## src/rtl/spi_master_burst.sv

```systemverilog
`default_nettype none
// ============================================================================
// Module      : spi_master_burst
// Description : Mode-0, MSB-first SPI master that frames multi-byte bursts
//               under a single chip-select assertion.
// Revision    : 1.0 - initial release
// ============================================================================
module spi_master_burst #(
    parameter int CLK_DIV  = 2,
    parameter int CS_SETUP = 2,
    parameter int CS_HOLD  = 2
) (
    input  logic       clk,
    input  logic       rst,
    input  logic [7:0] tx_data_i,
    input  logic       tx_valid_i,
    input  logic       tx_last_i,
    output logic       tx_ready_o,
    output logic [7:0] rx_data_o,
    output logic       rx_valid_o,
    output logic       busy_o,
    output logic       cs_n_o,
    output logic       sclk_o,
    output logic       mosi_o,
    input  logic       miso_i
);

    localparam int c_MAX_A = (CLK_DIV > CS_SETUP) ? CLK_DIV : CS_SETUP;
    localparam int c_MAX   = (c_MAX_A > CS_HOLD) ? c_MAX_A : CS_HOLD;
    localparam int c_CNT_W = (c_MAX > 1) ? $clog2(c_MAX) : 1;

    localparam logic [c_CNT_W-1:0] c_DIV_LAST   = c_CNT_W'(CLK_DIV - 1);
    localparam logic [c_CNT_W-1:0] c_SETUP_LAST = c_CNT_W'(CS_SETUP - 1);
    localparam logic [c_CNT_W-1:0] c_HOLD_LAST  = c_CNT_W'(CS_HOLD - 1);

    localparam logic [2:0] c_IDLE  = 3'd0;
    localparam logic [2:0] c_SETUP = 3'd1;
    localparam logic [2:0] c_XFER  = 3'd2;
    localparam logic [2:0] c_NEXT  = 3'd3;
    localparam logic [2:0] c_HOLD  = 3'd4;

    logic [2:0]         state_q, state_d;
    logic [c_CNT_W-1:0] cnt_q, cnt_d;
    logic [2:0]         bit_q, bit_d;
    logic [6:0]         txsh_q, txsh_d;   // bit 7 goes straight to mosi on accept
    logic [7:0]         rxsh_q, rxsh_d;
    logic               last_q, last_d;
    logic               cs_n_q, cs_n_d;
    logic               sclk_q, sclk_d;
    logic               mosi_q, mosi_d;
    logic [7:0]         rx_data_q, rx_data_d;
    logic               rx_valid_q, rx_valid_d;
    logic               w_accept;

    always_ff @(posedge clk) begin
        if (rst) begin
            state_q    <= c_IDLE;
            cnt_q      <= '0;
            bit_q      <= '0;
            txsh_q     <= '0;
            rxsh_q     <= '0;
            last_q     <= 1'b0;
            cs_n_q     <= 1'b1;
            sclk_q     <= 1'b0;
            mosi_q     <= 1'b0;
            rx_data_q  <= '0;
            rx_valid_q <= 1'b0;
        end else begin
            state_q    <= state_d;
            cnt_q      <= cnt_d;
            bit_q      <= bit_d;
            txsh_q     <= txsh_d;
            rxsh_q     <= rxsh_d;
            last_q     <= last_d;
            cs_n_q     <= cs_n_d;
            sclk_q     <= sclk_d;
            mosi_q     <= mosi_d;
            rx_data_q  <= rx_data_d;
            rx_valid_q <= rx_valid_d;
        end
    end

    always_comb begin
        state_d    = state_q;
        cnt_d      = cnt_q;
        bit_d      = bit_q;
        txsh_d     = txsh_q;
        rxsh_d     = rxsh_q;
        last_d     = last_q;
        cs_n_d     = cs_n_q;
        sclk_d     = sclk_q;
        mosi_d     = mosi_q;
        rx_data_d  = rx_data_q;
        rx_valid_d = 1'b0;
        w_accept   = tx_valid_i & tx_ready_o;
        case (state_q)
            c_IDLE: begin
                if (w_accept) begin
                    txsh_d  = tx_data_i[6:0];
                    last_d  = tx_last_i;
                    mosi_d  = tx_data_i[7];
                    cs_n_d  = 1'b0;
                    cnt_d   = '0;
                    state_d = c_SETUP;
                end
            end
            c_SETUP: begin
                if (cnt_q == c_SETUP_LAST) begin
                    cnt_d   = '0;
                    bit_d   = '0;
                    state_d = c_XFER;
                end else begin
                    cnt_d = cnt_q + 1'b1;
                end
            end
            c_XFER: begin
                if (cnt_q != c_DIV_LAST) begin
                    cnt_d = cnt_q + 1'b1;
                end else begin
                    cnt_d = '0;
                    if (!sclk_q) begin
                        sclk_d = 1'b1;
                        rxsh_d = {rxsh_q[6:0], miso_i};
                    end else begin
                        sclk_d = 1'b0;
                        if (bit_q != 3'd7) begin
                            bit_d  = bit_q + 3'd1;
                            mosi_d = txsh_q[6];
                            txsh_d = {txsh_q[5:0], 1'b0};
                        end else begin
                            rx_data_d  = rxsh_q;
                            rx_valid_d = 1'b1;
                            state_d    = last_q ? c_HOLD : c_NEXT;
                        end
                    end
                end
            end
            c_NEXT: begin
                if (w_accept) begin
                    txsh_d  = tx_data_i[6:0];
                    last_d  = tx_last_i;
                    mosi_d  = tx_data_i[7];
                    bit_d   = '0;
                    cnt_d   = '0;
                    state_d = c_XFER;
                end
            end
            c_HOLD: begin
                if (cnt_q == c_HOLD_LAST) begin
                    cs_n_d  = 1'b1;
                    cnt_d   = '0;
                    state_d = c_IDLE;
                end else begin
                    cnt_d = cnt_q + 1'b1;
                end
            end
            default: state_d = c_IDLE;
        endcase
    end

    always_comb begin
        tx_ready_o = (state_q == c_IDLE) || (state_q == c_NEXT);
        busy_o     = (state_q != c_IDLE);
    end

    assign rx_data_o  = rx_data_q;
    assign rx_valid_o = rx_valid_q;
    assign cs_n_o     = cs_n_q;
    assign sclk_o     = sclk_q;
    assign mosi_o     = mosi_q;

endmodule
`default_nettype wire
```

## config.mk

```make
export PLATFORM = asap7
export DESIGN_NAME = spi_master_burst
export DESIGN_NICKNAME = d
export VERILOG_FILES = /design/src/rtl/spi_master_burst.sv
export SDC_FILE = /design/constraint.sdc
export NUM_CORES = 1
export LEC_CHECK = 0
export BUFFER_PORTS_ARGS = -buffer_cell BUFx2_ASAP7_75t_R
export CORE_MARGIN = 2
export CORE_UTILIZATION = 45
export CORNER = TC
export DETAILED_ROUTE_END_ITERATION = 10
export PLACE_DENSITY = 0.7
export SYNTH_ARGS = -nofsm -noshare
export SYNTH_HDL_FRONTEND = slang
export SYNTH_SLANG_ARGS = --single-unit
```

## constraint.sdc

```tcl
# times in ps, capacitances in fF
create_clock -name clk -period 590 [get_ports clk]
set_clock_uncertainty 5 [all_clocks]
set_input_delay 59 -clock clk [delete_from_list [all_inputs] [get_ports clk]]
set_output_delay 59 -clock clk [all_outputs]
set_load 1 [all_outputs]
```

==> results of run 1 <==
layout make-up:
cell class              instances  area [sq um]  area share, %
multi-input cells             120          12.9           45.5
clock buffers                   5         0.365           1.29
repair buffers                 26          1.90           6.70
well taps                      54          1.57           5.57
clock inverters                 3         0.292           1.03
flip-flops and latches         35          10.2           36.1
inverters                      25          1.09           3.87
worst max-delay path, stage by stage (launching register included):
cell and delay, ps:
DFFHQNx1_ASAP7_75t_R 107, NAND2x2_ASAP7_75t_R 25, OR2x2_ASAP7_75t_R 58, OR3x1_ASAP7_75t_R 62
NAND2x1_ASAP7_75t_R 18, OA211x2_ASAP7_75t_R 28
state kept, by name (all words and copies together) (netlist names):
name and count:
rx_data_o 8, rxsh_q 8, txsh_q 7, bit_q 3, state_q 3, cnt_q 1
cs_n_o 1, last_q 1, mosi_o 1, rx_valid_o 1, sclk_o 1
synth_stat cells (3+ instances only):
| cell | count |
|---|---|
| NAND2x1_ASAP7_75t_R | 23 |
| AND2x2_ASAP7_75t_R | 9 |
| DFFHQNx1_ASAP7_75t_R | 35 |
| AND3x1_ASAP7_75t_R | 3 |
| BUFx2_ASAP7_75t_R | 5 |
| OA211x2_ASAP7_75t_R | 24 |
| BUFx6f_ASAP7_75t_R | 3 |
| AOI211x1_ASAP7_75t_R | 8 |
| OA21x2_ASAP7_75t_R | 10 |
| NOR2x1_ASAP7_75t_R | 9 |
| INVx1_ASAP7_75t_R | 25 |
| AO32x1_ASAP7_75t_R | 3 |
| AO21x1_ASAP7_75t_R | 4 |
| OR3x1_ASAP7_75t_R | 6 |
| OR2x2_ASAP7_75t_R | 4 |
how the worst max path moves through the flow:
stage                                  from                   endpoint  slack, ps  depth (start not counted)
floorplan             bit_q[0]$_SDFFE_PP0P_    state_q[0]$_SDFFE_PP0P_        341                          5
global placement    state_q[2]$_SDFFE_PP0P_     rxsh_q[0]$_SDFFE_PP0P_        279                          5
detailed placement  state_q[2]$_SDFFE_PP0P_     rxsh_q[2]$_SDFFE_PP0P_        275                          5
CTS                 state_q[2]$_SDFFE_PP0P_     rxsh_q[2]$_SDFFE_PP0P_        273                          5
global route        state_q[2]$_SDFFE_PP0P_  rx_data_o[7]$_SDFFE_PP0P_        260                          5
finish              state_q[2]$_SDFFE_PP0P_     rxsh_q[2]$_SDFFE_PP0P_        271                          5
power by group:
group          internal, mW  switching (mW)
clock network        0.0117          0.0278
registers            0.0885          0.0134
logic                0.0432          0.0437
cell families after synthesis:
family | count (synthesis) | share of synthesized area (%)
buffers and inverters | 36 | 8.66
AO/OA/AOI/OAI | 53 | 25.5
XOR/XNOR | 1 | 0.635
flip-flops | 35 | 40.4
AND/OR/NAND/NOR | 66 | 24.8
layer usage:
metal / track usage (%) / wire [um] / vias to the layer above / share of wire (%)
M7: 0 / 0 / - / 0
M6: 0 / 0 / 0 / 0
M5: 1.20 / 13 / 0 / 3.1
M4: 2.03 / 37 / 14 / 8.9
M3: 6.61 / 177 / 64 / 43
M2: 9.06 / 186 / 863 / 45
M1: - / - / 697 / -
==> metrics.json, run 1 <==
{
  "synth.net_count": 204,
  "syn_to_final_growth_pct": 12.0,
  "drt.antenna.violating_nets": 0,
  "unrepaired_setup_endpoints_after_global_routing": "false",
  "routedWlPerCell_um": 1.55,
  "clock.fmax_ghz": 3.13,
  "stdcell_area_sq_um": 28.3,
  "post_cts.repair.setup_buffers": 0,
  "postCtsHoldBufs": 0,
  "layout_commonest_cell": "DFFHQNx1_ASAP7_75t_R",
  "clock_tree.htree_level_count": 2,
  "drive_gt1_share_pct": 41.6,
  "asyncSetResetFlopFracSynth_pct": 0,
  "cp_data_arrival_time_ps": 357,
  "synthesis.instances": 191,
  "worstHoldEndpoint": "rxsh_q[0]$_SDFFE_PP0P_",
  "power_leakage_nw": 24.5,
  "hold_path.class": "in -> reg",
  "cts.reportedPaths.clkPinSlew_ps": 40,
  "num_vias": 1638,
  "start_util_pct": 46.8,
  "power_per_cell_area_nw_per_um2": 8080,
  "worst_slack_ps": 271,
  "antenna_cells_inserted": 0,
  "yosys_register_bits": 35,
  "critPathCaptureType": "flip-flop",
  "tritoncts": "built",
  "tritoncts_num_sinks": 35,
  "place_worst_setup_slack_ps": 275,
  "cp_max_fo": 21,
  "hpwl_after_detailed_placement_um": 319,
  "ir_drop_v": 0.00177,
  "synth-main-ff-cell": "DFFHQNx1_ASAP7_75t_R",
  "via_per_inst": 6.11,
  "timing.setup.tns_ps": 0,
  "timing.slew.headroom_pct": 59.5,
  "status": "completed",
  "fin_nets": 226,
  "grt_pass1_vias": 1422,
  "dpl-instance-area_sq_um": 27.6,
  "synth_sequential_area_ratio_pct": 40.4,
  "maxCapViolCount": 0,
  "ctsResizeCount": 0,
  "root_buffer": "BUFx2_ASAP7_75t_R",
  "ff2ff_setup_slack_ps": 271,
  "synthDistinctLibCells": 31,
  "yosys_warnings": 1,
  "total_power_mw": 0.228,
  "floorplan.rows": 27,
  "die_height_um": 11.5,
  "cts.path.max_buffers": 2,
  "n_fill_cell": 293,
  "origin_of_the_worst_min_delay_path": "miso_i",
  "synthTopCellsByArea": "DFFHQNx1_ASAP7_75t_R (40%), OA211x2_ASAP7_75t_R (11%), NAND2x1_ASAP7_75t_R (8.0%)",
  "timing_max_transition_violations_final": 0,
  "worstSetupPathType": "reg -> reg",
  "synth_top_area_share_pct": 40.4,
  "io_buffer_count": 26,
  "place_inst": 260,
  "layoutNonFillerInstCount": 268,
  "post_synth_instance_area_sq_um": 25.3,
  "finalCritPeriodShare_pct": 54.1,
  "grt_pass1_wl_um": 671,
  "hold_path_depth": 2,
  "cts_inserted_buffers": 5,
  "rr_endpoint": "rxsh_q[2]$_SDFFE_PP0P_",
  "post-synth-top-area-cell": "DFFHQNx1_ASAP7_75t_R",
  "tightestPinTransition_ps": 129,
  "grt_use_total_pct": 3.85,
  "place_congestion": 0.526,
  "drcViolationCount": 0,
  "final.hold.worst_slack_ps": 24.3,
  "timing.critical_path.required_ps": 628,
  "final_core_utilization_pct": 52.4,
  "highest_count_cells_in_the_layout_ignoring_fill_and_taps": "DFFHQNx1_ASAP7_75t_R (35), BUFx2_ASAP7_75t_R (31), INVx1_ASAP7_75t_R (25)",
  "drt_wl_total_um": 415,
  "setup_viol": 0,
  "synth.avg_cell_area_sq_um": 0.132,
  "clk-insertion-delay-late_ps": 55,
  "pin_count": 27,
  "die-area_sq_um": 132,
  "worstReg2RegStart": "state_q[2]$_SDFFE_PP0P_",
  "number_of_hold_violations_in_the_final_report": 0,
  "grt_overflow": 0,
  "die_w_um": 11.5,
  "core_region_area_sq_um": 53.9,
  "fin_crit_ps": 319,
  "critPathLaunchType": "flip-flop",
  "grt_start_max_net_pins": 24,
  "drtPass1Iterations": 3,
  "starting_drt_drc_count": 54,
  "ff2ff_path_depth": 5
}
Note: power is estimated with default switching activity, not from simulation.
==> run 2: changes to the inputs <==
clock period = 330 ps   (was 590 ps; I/O delays follow)
==> metrics.json, run 2 (synthesis gave the netlist of run 1 again) <==
{
  "tritoncts_num_sinks": {"value": 35, "change": "unchanged"},
  "cts_inserted_buffers": {"value": 5, "change": "unchanged"},
  "die_height": {"value": 11.5, "unit": "um", "change": "unchanged"},
  "origin_of_the_worst_min_delay_path": {"value": "tx_data_i[0]", "change": "was miso_i"},
  "layout_commonest_cell": {"value": "DFFHQNx1_ASAP7_75t_R", "change": "unchanged"},
  "starting_drt_drc_count": {"value": 44, "change": "was 54"},
  "power_per_cell_area": {"value": 14500, "unit": "nW/um^2", "change": "was 8080 nW/um^2"},
  "highest_count_cells_in_the_layout_ignoring_fill_and_taps": {"value": "DFFHQNx1_ASAP7_75t_R (35), BUFx2_ASAP7_75t_R (32), INVx1_ASAP7_75t_R (25)", "change": "was DFFHQNx1_ASAP7_75t_R (35), BUFx2_ASAP7_75t_R (31), INVx1_ASAP7_75t_R (25)"},
  "grt_start_max_net_pins": {"value": 24, "change": "unchanged"},
  "cts.reportedPaths.clkPinSlew": {"value": 35, "unit": "ps", "change": "was 40 ps"},
  "fin_nets": {"value": 230, "change": "was 226"},
  "antenna_cells_inserted": {"value": 0, "change": "unchanged"},
  "number_of_hold_violations_in_the_final_report": {"value": 0, "change": "unchanged"},
  "clk-insertion-delay-late": {"value": 53, "unit": "ps", "change": "was 55 ps"},
  "power_leakage": {"value": 25.2, "unit": "nW", "change": "was 24.5 nW"},
  "cts.path.max_buffers": {"value": 2, "change": "unchanged"},
  "tritoncts": {"value": "built", "change": "unchanged"},
  "root_buffer": {"value": "BUFx2_ASAP7_75t_R", "change": "unchanged"},
  "setup_viol": {"value": 0, "change": "unchanged"},
  "hold_path.class": {"value": "in -> reg", "change": "unchanged"},
  "clock_tree.htree_level_count": {"value": 2, "change": "unchanged"},
  "finalCritPeriodShare": {"value": 86.9, "unit": "%", "change": "was 54.1%"},
  "io_buffer_count": {"value": 26, "change": "unchanged"},
  "ff_latch_area": {"value": 10.2, "unit": "sq um", "change": "unchanged"},
  "drtPass1Iterations": {"value": 3, "change": "unchanged"},
  "floorplan.rows": {"value": 27, "change": "unchanged"},
  "n_fill_cell": {"value": 309, "change": "was 293"},
  "syn_to_final_growth": {"value": 13.7, "unit": "%", "change": "was 12.0%"},
  "total_power": {"value": 0.417, "unit": "mW", "change": "was 0.228 mW"},
  "cp_data_arrival_time": {"value": 320, "unit": "ps", "change": "was 357 ps"},
  "critPathLaunchType": {"value": "flip-flop", "change": "unchanged"},
  "worstSetupPathType": {"value": "reg -> reg", "change": "unchanged"},
  "worstHoldEndpoint": {"value": "txsh_q[0]$_SDFFE_PP0P_", "change": "was rxsh_q[0]$_SDFFE_PP0P_"},
  "routedWlPerCell": {"value": 1.57, "unit": "um", "change": "was 1.55 um"},
  "ff2ff_setup_slack": {"value": 43, "unit": "ps", "change": "was 271 ps"},
  "drcViolationCount": {"value": 0, "change": "unchanged"},
  "clock.fmax": {"value": 3.49, "unit": "GHz", "change": "was 3.13 GHz"},
  "multi_input_comb_area": {"value": 12.9, "unit": "sq um", "change": "unchanged"},
  "core_region_area": {"value": 53.9, "unit": "sq um", "change": "unchanged"},
  "timing.setup.tns": {"value": 0, "unit": "ps", "change": "unchanged"},
  "grt_overflow": {"value": 0, "change": "unchanged"},
  "timing.slew.headroom": {"value": 59.0, "unit": "%", "change": "was 59.5%"},
  "hpwl_after_detailed_placement": {"value": 330, "unit": "um", "change": "was 319 um"},
  "rr_endpoint": {"value": "txsh_q[6]$_SDFFE_PP0P_", "change": "was rxsh_q[2]$_SDFFE_PP0P_"},
  "ir_drop": {"value": 0.00289, "unit": "V", "change": "was 0.00177 V"},
  "drt_wl_total": {"value": 427, "unit": "um", "change": "was 415 um"},
  "die-area": {"value": 132, "unit": "sq um", "change": "unchanged"},
  "die_w": {"value": 11.5, "unit": "um", "change": "unchanged"},
  "ff2ff_path_depth": {"value": 5, "change": "unchanged"},
  "start_util": {"value": 46.8, "unit": "%", "change": "unchanged"},
  "cp_max_fo": {"value": 10, "change": "was 21"},
  "drive_gt1_share": {"value": 42.7, "unit": "%", "change": "was 41.6%"},
  "tightestPinTransition": {"value": 131, "unit": "ps", "change": "was 129 ps"},
  "grt_use_total": {"value": 3.96, "unit": "%", "change": "was 3.85%"},
  "num_vias": {"value": 1677, "change": "was 1638"},
  "unrepaired_setup_endpoints_after_global_routing": {"value": "false", "change": "unchanged"},
  "drt.antenna.violating_nets": {"value": 0, "change": "unchanged"},
  "timing_max_transition_violations_final": {"value": 0, "change": "unchanged"},
  "maxCapViolCount": {"value": 0, "change": "unchanged"},
  "via_per_inst": {"value": 6.17, "change": "was 6.11"},
  "place_congestion": {"value": 0.528, "change": "was 0.526"},
  "pin_count": {"value": 27, "change": "unchanged"},
  "status": {"value": "completed", "change": "unchanged"},
  "hold_path_depth": {"value": 3, "change": "was 2"},
  "grt_pass1_vias": {"value": 1489, "change": "was 1422"},
  "fin_crit": {"value": 287, "unit": "ps", "change": "was 319 ps"},
  "worstReg2RegStart": {"value": "state_q[1]$_SDFFE_PP0P_", "change": "was state_q[2]$_SDFFE_PP0P_"},
  "timing.critical_path.required": {"value": 363, "unit": "ps", "change": "was 628 ps"},
  "grt_pass1_wl": {"value": 701, "unit": "um", "change": "was 671 um"},
  "critPathCaptureType": {"value": "flip-flop", "change": "unchanged"}
}
-- run 2: area by class of cell --
type                            count  share of cell area (%)
Sequential cell                    35                    35.6
Tap cell                           54                    5.49
Clock buffer                        6                    1.98
Timing Repair Buffer               30                    7.77
Inverter                           25                    3.81
Clock inverter                      2                   0.609
Multi-Input combinational cell    120                    44.8
-- run 2: how the worst max path moves through the flow --
stage | start | depth (start not counted) | to
3_5_place_dp | state_q[1]$_SDFFE_PP0P_ | 5 | txsh_q[4]$_SDFFE_PP0P_
6_report | state_q[1]$_SDFFE_PP0P_ | 5 | txsh_q[6]$_SDFFE_PP0P_
3_3_place_gp | state_q[1]$_SDFFE_PP0P_ | 5 | mosi_o$_SDFFE_PP0P_
5_1_grt | state_q[1]$_SDFFE_PP0P_ | 5 | txsh_q[6]$_SDFFE_PP0P_
4_1_cts | state_q[1]$_SDFFE_PP0P_ | 5 | txsh_q[6]$_SDFFE_PP0P_
2_1_floorplan | bit_q[0]$_SDFFE_PP0P_ | 5 | state_q[0]$_SDFFE_PP0P_
-- run 2: where the power goes --
part,switching (mW),total [mW],internal [mW]
combinational,0.0790,0.158,0.0790
sequential,0.0238,0.182,0.158
clock,0.0458,0.0771,0.0313
total,0.149,0.417,0.269
-- run 2: worst max-delay path, stage by stage, from the launching register on --
cell and delay (ps):
DFFHQNx1_ASAP7_75t_R 96, NOR2x1_ASAP7_75t_R 34, OA211x2_ASAP7_75t_R 48, OR2x2_ASAP7_75t_R 34, OA211x2_ASAP7_75t_R 39, AOI211x1_ASAP7_75t_R 15
-- run 2: timing repair --
action | CTS | global route
hold endpoints to repair | 0 | 1
setup buffers | 0 | 0
hold buffers | 0 | 1
gates resized for setup | 0 | 0
endpoints found under the setup margin | 0 | 0
-- run 2: per-layer routing --
metal	vias to the layer above	wire, um	track usage [%]
M1	705	-	-
M2	889	200	9.22
M3	70	180	6.84
M4	13	32	2.09
M5	0	14	1.29
M6	0	0	0
M7	-	0	0
-- run 2: through the flow --
| stage | instance area, sq um | utilization [%] | hold WS, ps | cells | worst slack, ps |
|---|---|---|---|---|---|
| finish | 28.7 | 53.2 | 10.4 | 272 | 43.1 |
| global route | 28.7 | 53.2 | 8.61 | 272 | 33.3 |
| CTS | 28.6 | 53.1 | 1.05 | 271 | 43.3 |
| detailed placement | 27.9 | 51.7 | 52.4 | 263 | 49.4 |
| global placement | 27.9 | 51.7 | 52.1 | 263 | 51.8 |
| floorplan | 25.3 | - | 33.7 | 191 | 80.6 |
